File: src/rtl/prog_loader_pkg.sv
// prog_loader_pkg: states and constants shared by the program loader and its buffer.
// The CSUM state exists only when PROG_LOADER_CHECKSUM_EN is defined.
package prog_loader_pkg;

    localparam int HDR_BYTES  = 2;
    localparam int WORD_BYTES = 4;
    localparam int CPU_WORD_W = 32;

    typedef enum logic [3:0] {
        S_IDLE,
        S_HDR0,
        S_HDR1,
        S_COLLECT,
`ifdef PROG_LOADER_CHECKSUM_EN
        S_CSUM,
`endif
        S_PRE_RST,
        S_BURST,
        S_POST_RST,
        S_DONE,
        S_ERR
    } state_t;

`ifdef PROG_LOADER_CHECKSUM_EN
    localparam state_t COLLECT_NEXT = S_CSUM;
    localparam int     CSUM_BYTES   = 1;
`else
    localparam state_t COLLECT_NEXT = S_PRE_RST;
    localparam int     CSUM_BYTES   = 0;
`endif

    function automatic logic accepts_bytes(input state_t s);
`ifdef PROG_LOADER_CHECKSUM_EN
        return s inside {S_HDR0, S_HDR1, S_COLLECT, S_CSUM};
`else
        return s inside {S_HDR0, S_HDR1, S_COLLECT};
`endif
    endfunction

    function automatic logic in_session(input state_t s);
        return !(s inside {S_IDLE, S_DONE, S_ERR});
    endfunction

    function automatic int image_bytes(input int n);
        return HDR_BYTES + WORD_BYTES * n + CSUM_BYTES;
    endfunction

endpackage

File: src/rtl/prog_buf.sv
// prog_buf: simple dual-port word buffer, synchronous write, registered read.
// The read register returns zero when no read is requested, so it can drive cpu_instr directly.
module prog_buf
    import prog_loader_pkg::*;
#(
    parameter int DEPTH = 64,
    parameter int AW    = $clog2(DEPTH)
) (
    input  logic                  clk,
    input  logic                  rst,
    input  logic                  we,
    input  logic [AW-1:0]         waddr,
    input  logic [CPU_WORD_W-1:0] wdata,
    input  logic                  re,
    input  logic [AW-1:0]         raddr,
    output logic [CPU_WORD_W-1:0] rdata
);

    logic [CPU_WORD_W-1:0] mem [DEPTH];

    always_ff @(posedge clk) begin
        if (we)
            mem[waddr] <= wdata;
    end

    always_ff @(posedge clk or posedge rst) begin
        if (rst)
            rdata <= '0;
        else
            rdata <= re ? mem[raddr] : '0;
    end

endmodule

File: src/rtl/prog_loader.sv
// prog_loader: buffers a length-prefixed byte image, then bursts it into the CPU load port.
// Define PROG_LOADER_CHECKSUM_EN to require a trailing XOR checksum byte.
module prog_loader
    import prog_loader_pkg::*;
#(
    parameter int MAX_WORDS = 64,
    parameter int AW        = $clog2(MAX_WORDS)
) (
    input  logic                  clk,
    input  logic                  Reset,
    input  logic                  start,
    input  logic                  byte_valid,
    input  logic [7:0]            byte_data,
    output logic                  byte_ready,
    output logic                  cpu_load,
    output logic [CPU_WORD_W-1:0] cpu_instr,
    output logic                  cpu_reset,
    output logic                  busy,
    output logic                  done,
    output logic                  err,
    output logic [15:0]           words_loaded
);

    localparam logic [15:0] MAX_N = 16'(MAX_WORDS);

    state_t      state, nxt;
    logic [15:0] n, wp, hdr_n;
    logic [1:0]  bc;
    logic [23:0] sh;
    logic        take, go, bad_n, last_byte, word_end, we, re;
    logic [AW-1:0] raddr;
`ifdef PROG_LOADER_CHECKSUM_EN
    logic [7:0]  csum;
`endif

    assign take      = byte_valid && byte_ready;
    assign go        = start && !in_session(state);
    assign hdr_n     = {n[15:8], byte_data};
    assign bad_n     = hdr_n == 16'd0 || hdr_n > MAX_N;
    assign word_end  = bc == 2'(WORD_BYTES - 1);
    assign last_byte = word_end && wp == n - 16'd1;
    assign we        = take && state == S_COLLECT && word_end;
    // wp doubles as the read pointer once collection is over; PRE_RST primes word 0
    assign re        = state == S_PRE_RST || (state == S_BURST && wp != n);
    assign raddr     = state == S_PRE_RST ? '0 : wp[AW-1:0];

    always_comb begin
        nxt = state;
        case (state)
            S_IDLE, S_DONE, S_ERR: nxt = start ? S_HDR0 : state;
            S_HDR0:     nxt = take ? S_HDR1 : state;
            S_HDR1:     nxt = !take ? state : bad_n ? S_ERR : S_COLLECT;
            S_COLLECT:  nxt = take && last_byte ? COLLECT_NEXT : state;
`ifdef PROG_LOADER_CHECKSUM_EN
            S_CSUM:     nxt = !take ? state : byte_data == csum ? S_PRE_RST : S_ERR;
`endif
            S_PRE_RST:  nxt = S_BURST;
            S_BURST:    nxt = wp == n ? S_POST_RST : state;
            S_POST_RST: nxt = S_DONE;
            default:    nxt = S_IDLE;
        endcase
    end

    always_ff @(posedge clk or posedge Reset) begin
        if (Reset) begin
            state        <= S_IDLE;
            n            <= '0;
            wp           <= '0;
            bc           <= '0;
            sh           <= '0;
            byte_ready   <= 1'b0;
            cpu_load     <= 1'b0;
            cpu_reset    <= 1'b1;
            busy         <= 1'b0;
            done         <= 1'b0;
            err          <= 1'b0;
            words_loaded <= '0;
`ifdef PROG_LOADER_CHECKSUM_EN
            csum         <= '0;
`endif
        end else begin
            state      <= nxt;
            byte_ready <= accepts_bytes(nxt);
            cpu_load   <= nxt == S_BURST;
            cpu_reset  <= nxt != S_DONE;
            busy       <= in_session(nxt);
            done       <= nxt == S_DONE;
            err        <= nxt == S_ERR;
            if (go) begin
                bc           <= '0;
                wp           <= '0;
                words_loaded <= '0;
`ifdef PROG_LOADER_CHECKSUM_EN
                csum         <= '0;
`endif
            end
            if (take && state == S_HDR0)
                n <= {byte_data, 8'h00};
            if (take && state == S_HDR1)
                n[7:0] <= byte_data;
            if (take && state == S_COLLECT) begin
                bc <= bc + 2'd1;
                sh <= {sh[15:0], byte_data};
                if (word_end)
                    wp <= wp + 16'd1;
            end
`ifdef PROG_LOADER_CHECKSUM_EN
            if (take && state != S_CSUM)
                csum <= csum ^ byte_data;
`endif
            if (state == S_PRE_RST)
                wp <= 16'd1;
            if (state == S_BURST && wp != n)
                wp <= wp + 16'd1;
            if (state == S_POST_RST)
                words_loaded <= n;
        end
    end

    prog_buf #(.DEPTH(MAX_WORDS), .AW(AW)) u_buf (
        .clk   (clk),
        .rst   (Reset),
        .we    (we),
        .waddr (wp[AW-1:0]),
        .wdata ({sh, byte_data}),
        .re    (re),
        .raddr (raddr),
        .rdata (cpu_instr)
    );

endmodule

File: config.mk
export PLATFORM = asap7
export DESIGN_NAME = prog_loader
export DESIGN_NICKNAME = d
export VERILOG_FILES = /design/src/rtl/prog_loader_pkg.sv /design/src/rtl/prog_buf.sv /design/src/rtl/prog_loader.sv
export SDC_FILE = /design/constraint.sdc
export NUM_CORES = 2
export LEC_CHECK = 0
export ABC_AREA = 1
export BUFFER_PORTS_ARGS = -buffer_cell BUFx4_ASAP7_75t_R
export CORE_UTILIZATION = 45
export CORNER = TC
export CTS_BUF_LIST = BUFx4_ASAP7_75t_R BUFx8_ASAP7_75t_R
export DETAILED_ROUTE_END_ITERATION = 8
export GPL_TIMING_DRIVEN = 0
export SYNTH_ARGS = -nofsm -noshare
export SYNTH_HDL_FRONTEND = slang
export SYNTH_SLANG_ARGS = --single-unit
File: constraint.sdc
# times in ps, capacitances in fF
create_clock -name clk -period 518 [get_ports clk]
set_input_delay 25.9 -clock clk [delete_from_list [all_inputs] [get_ports clk]]
set_output_delay 25.9 -clock clk [all_outputs]
set_load 3 [all_outputs]
# After elaboration in Yosys (flattened, before gate mapping)
# Memories as Yosys holds them, arrays and structs flattened.
# Index checks and enable logic that the tools add are counted.
dict set report word_totals {
  regBits 116
  ram_bits 2048
  in_bits 12
  out_inout_bits 54
  elab_cells 82
  n_memories 1
}
dict set report classes {
  add_sub_neg 3
  order_cmp 1
  eq_ne 19
  muxes 22
  n_reduce_logical 22
}
# memory words width read_ports rd_clocked_by_memory_dff wr line_no
set memory_table {}
lappend memory_table {u_buf.mem 64 32 1 0 1 prog_buf.sv:19} ;# logic [CPU_WORD_W-1:0] mem [DEPTH];
# operator count
set ops {}
lappend ops {{$mux W16} 7}
lappend ops {{$eq A16 B16 Y1} 2}
lappend ops {{$mux W32} 1}
lappend ops {{$pmux W4 S7} 1}
lappend ops {{$eq A4 B3 Y1 const B} 6}
lappend ops {{$mux W4} 6}
lappend ops {{$add A16 B1 Y16 const B} 1}
lappend ops {{$eq A4 B2 Y1 const B} 4}
lappend ops {{$gt A16 B7 Y1 const B} 1}
lappend ops {{$logic_not A16 Y1} 1}
lappend ops {{$mux W8} 2}
lappend ops {{$ne A16 B16 Y1} 1}
lappend ops {{$sub A16 B1 Y16 const B} 1}
lappend ops {{$logic_and A1 B1 Y1} 9}
lappend ops {{$reduce_bool A3 Y1} 3}
lappend ops {{$eq A4 B1 Y1 const B} 2}
lappend ops {{$eq A4 B4 Y1 const B} 2}
lappend ops {{$logic_not A4 Y1} 2}
lappend ops {{$mux W6} 1}
lappend ops {{$reduce_bool A2 Y1} 3}
lappend ops {{$mux W2} 2}
lappend ops {{$ne A4 B3 Y1 const B} 1}
lappend ops {{$reduce_or A3 Y1} 1}
lappend ops {{$add A2 B1 Y2 const B} 1}
lappend ops {{4 further kinds} 6}

# Depth between registers and ports, before layout
dict set report depth {
  word_depth 9
  ltp_mapped 14
  mapped_depth_nobuf 14
}

# Modules after synthesis
# A second synthesis with hierarchy kept.
dict set report hier_totals {
  hier_cells 12195
  area_unflattened_um2 1577.104
}
# module n_inst cells_per_inst area_per_inst_um2 seq_area_each_um2
set modules_own_cells {}
lappend modules_own_cells {prog_buf 1 11643 1502.250 609.327}
lappend modules_own_cells {prog_loader 1 552 74.854 31.464}

# Worst setup path after synthesis
# Ideal clock, no wire load.
dict set report synth_path {
  path_kind {reg2reg}
  startpoint {register state[1]}
  endpoint {register u_buf.rdata[18]}
  arrival_ps 345.7
  t_required_ps 489.5
  path_slack_ps 143.8
  path_stages_with_launch 14
  period_less_slack_ps 374.2
  cell_sequence {DFFASRHQNx1 -> NAND2x2 -> INVx1 -> AO21x1 -> BUFx3 -> INVx2 -> BUFx3 -> BUFx2 -> OAI21x1 -> AOI21x1 -> NOR2x1 -> NOR2x1 -> OAI21x1 -> AOI21x1}
}
dict set report synth_between {
  elab_chain_cells 4
}
# element line_no
set synth_rtl {}
lappend synth_rtl {{from (decl)} prog_loader.sv:26} ;# state_t state, nxt;
lappend synth_rtl {{from (signal assigned)} prog_loader.sv:82} ;# state <= nxt;
lappend synth_rtl {{$eq A4 B3 Y1, on equally long branches} {prog_loader.sv:44, prog_loader.sv:45}}
lappend synth_rtl {{$mux W6 or $logic_and A1 B1 Y1 (tied branches)} {prog_loader.sv:45, prog_loader.sv:44}}
lappend synth_rtl {{$mem_v2 Z64 W32 or $logic_or A1 B1 Y1 (tied branches)} --}
lappend synth_rtl {{$mux W32 (*)} prog_buf.sv:30} ;# rdata <= re ? mem[raddr] : '0;
lappend synth_rtl {{to (signal assigned)} prog_buf.sv:30}
lappend synth_rtl {{to (decl)} prog_buf.sv:16} ;# output logic [CPU_WORD_W-1:0] rdata
# Every way passes the cells marked *; elsewhere a longest branch is shown, timed or not.
# A chain may end at the register's enable or synchronous reset.

# Worst setup path after layout
dict set report layout_path {
  startpoint {register state[2]}
  endpoint {register u_buf.rdata[31]}
}
# Same word-level chain as after synthesis.

==> results.txt <==
relative slew slack: 37.48%
Setup violations, final: 32
syn avg cell area: 0.1309 sq um
final hold violation count: 0
fill cell count: 17,363
cell family with most CP delay: buffers and inverters
share of cells above drive strength 1: 20.51%
TritonCTS Sinks: 2,163
Final Cycle Share: 105.8%
Die ar.: 0.003637 sq mm
unique cell type count in the Yosys netlist: 39
DR WL/cell: 6.531 um
number of synthesis warnings: 1
Initial Util: 45.23%
simple-gate share of the synthesized area: 18.89%
Top-Level Pins: 66
H-tree depth: 5
Slowest-stage cell, CP: DFFASRHQNx1
maximum vdd drop: 2.180 mV
gr ovfl total: 0
M3 routed WL: 33.64 mm
CTS tree: done
vias in the first global route: 103,720
Arr. time, crit path: 657 ps
wl on M2: 22.45 mm
# port buffers: 63
xor-xnor portion of the synthesized cell area: 0.3679%
vias after detailed routing: 140,042
Die Span X: 60.31 um
violated checks: setup timing
Clock Latency Late Sink: 145 ps
crit end category: register
critical path peak fanout: 10
max-cap check violation count: 0
Max Slew Vio Count: 0
Worst setup SP type: register
largest family of logic cells by synthesized area: compound AO/OA/AOI/OAI gates
Antenna diodes: 0
complex-gate fraction of the synthesized area: 31.53%
critical path cell sequence: BUFx3 > NOR2x1 > AO21x1 > BUFx2 > BUFx2 > BUFx3 > OAI21x1 > AOI21x1 > OAI21x1 > AOI21x1 > OAI21x1 > AOI21x1
Final ANT Viol Nets: 0
FP Rows: 215
Least-Margin Pin Slew: 200.1 ps
drt first pass iters: 8
final critical-path required period: 547.8 ps
CTS max path bufs: 4
max incr delay on CP: 75 ps
largest net degree at the start of global routing: 44
status: finished with violations
share of flip-flops with an asynchronous set or reset: 5.317%
pwr dens: 5784 mW/mm^2
core area: 0.003382 sq mm
worst hold margin: 10.23 ps
HP Class: input pin to register
Max Fclk: 1826 MHz
dpl ws: -42.63 ps
final WL: 85.26 mm
CTS buffer count: 276
GRT Total Usage: 26.79%
top_reg_cell synth: DFFHQNx1
required time of the critical path: 627 ps
drt first-iter violations: 3,893
post-synthesis adder-cell area fraction: 0%
CTS clk-pin slew, worst paths: 17 ps
Mapped Area: 0.001530 sq mm
M4 Routed Length: 19.48 mm
DIE HEIGHT: 60.31 um
GP Congestion: 0.7715
top sig layer: M7
Setup WS post-layout: -29.79 ps
clk_skew: 15.67 ps
Layout area overhead: 7.145%
post-DR vias/cell: 10.73
clk root buf: BUFx8
synthesized flop and latch total: 2,163
sequential share of the synthesized area: 41.88%
Buf/Inv on CP: 4
Gate Count Post-Synth: 11,692
critical path class: register to register
P_leak: 1798 nW
Final nets: 12,224
first-pass GRT wire length: 103.1 mm
# DRC: 0
Final HPWL DP: 59.20 mm
[Yosys cell counts (15+ instances only)]
cell | n | share of area (%)
OA21x2 | 532 | 3.5
NAND3x1 | 15 | 0.16
INVx2 | 15 | 0.057
AOI21x1 | 610 | 4.7
AO22x1 | 104 | 0.89
NAND2x2 | 19 | 0.18
BUFx2 | 864 | 4.1
AND3x1 | 172 | 0.98
OR3x1 | 381 | 2.2
BUFx6f | 70 | 0.67
NAND2x1 | 516 | 3.0
NOR2x1 | 1944 | 11
NOR2x2 | 57 | 0.54
XNOR2x2 | 21 | 0.22
DFFASRHQNx1 | 115 | 2.8
AOI22x1 | 151 | 1.4
AO32x1 | 33 | 0.25
AND2x2 | 114 | 0.65
AO21x1 | 2413 | 14
OAI21x1 | 901 | 6.9
BUFx4f | 104 | 0.79
INVx1 | 328 | 0.94
BUFx3 | 111 | 0.63
DFFHQNx1 | 2048 | 39
[routing by layer]
metal / vias up / GRT usage, %
M1: 40350 / -
M2: 76131 / 48.83
M3: 18885 / 45.30
M4: 4020 / 23.72
M5: 618 / 16.07
M6: 38 / 1.255
M7: - / 0.1119
[kinds of logic (layout without fill, tap and decap cells)]
kind of cell / Yosys count / after routing
flip-flops: 2163 / 2163
AO/OA/AOI/OAI: 4752 / 4752
AND/OR/NAND/NOR: 3232 / 3233
XOR/XNOR: 35 / 35
buffers and inverters: 1509 / 2109
other: 1 / 115
[worst min-delay path, stage by stage]
cell and delay [ps]:
BUFx2 15, BUFx2 43, BUFx2 50, AO21x1 28
[worst paths after layout]
check                                    endpoint               from  cells past startpoint  slack, ps
worst max-delay path              u_buf.rdata[31]           state[2]                     12        -30
worst min-delay path              u_buf.mem[5][0]       byte_data[0]                      4         10
worst max register to register    u_buf.rdata[31]           state[2]                     12        -30
worst min register to register  u_buf.mem[58][26]  u_buf.mem[58][26]                      2         65
max in group asynchronous         u_buf.rdata[14]              Reset                     10        307
min in group asynchronous                  sh[14]              Reset                      8         16
[repair_timing]
action	in CTS	in global routing
cloned	0	1
setup buffers	2	5
hold endpoints to repair	399	0
pin swaps	0	3
endpoints found under the setup margin	34	31
hold buffers	54	0
gates resized for setup	58	24
[stage by stage]
step / setup TNS [ps] / instances / total power [mW] / instance area, sq um / util (%)
floorplan: 0 / 11806 / 5.055 / 1535 / -
global placement: -5766 / 12516 / 5.076 / 1560 / 46.13
detailed placement: -545.1 / 12519 / 5.077 / 1561 / 46.16
CTS: -0.1051 / 13048 / 9.363 / 1638 / 48.44
global route: -2.987 / 13054 / 9.534 / 1639 / 48.46
finish: -494.1 / 13054 / 9.481 / 1639 / 48.46
[placed cells by master, fill, tap and decap left out, types with 4 or more instances in the layout]
cell type	n
NOR2x1	1943
NAND3x1	15
AO22x1	104
BUFx3	142
INVx1	326
INVx3	14
AOI211x1	4
XNOR2x2	21
AO21x1	2413
DFFHQNx1	2048
BUFx4f	114
AOI22x1	151
OA21x2	532
BUFx5	9
BUFx2	877
NAND2x1	516
BUFx8	337
DFFASRHQNx1	115
BUFx4	179
NOR3x1	5
INVx2	30
OR3x1	381
AND2x2	114
AO32x1	33
AOI21x1	610
AND3x1	172
NOR2x2	59
AND4x1	4
TIEHIx1	115
XOR2x2	13
BUFx6f	75
OAI21x1	901
NAND2x2	19
[power by group]
part | switching, mW | internal, mW
clock | 1.98 | 2.57
sequential | 0 | 4.87
combinational | 0.0500 | 0.0145
[sequential cells by signal, summed over array words and instances, names as in the netlist]
register and count:
cpu_load 1, wp 16, busy 1, done 1, bc 2, err 1
n 16, words_loaded 16, u_buf.rdata 32, sh 24, u_buf.mem 2048, byte_ready 1
cpu_reset 1, state 3
[area by class of cell]
cell class	instances	area, sq um	area share (%)
multi-input cells	8020	777.2	47.41
flip-flops and latches	2163	640.8	39.09
plain buffers	1165	98.01	5.979
clock buffers	444	69.88	4.263
well taps	647	18.87	1.151
inverters	344	15.35	0.9366
repair buffers	127	12.17	0.7427
tie cells	115	5.030	0.3069
clock inverters	29	1.939	0.1183
(Power assumes the default switching activity.)
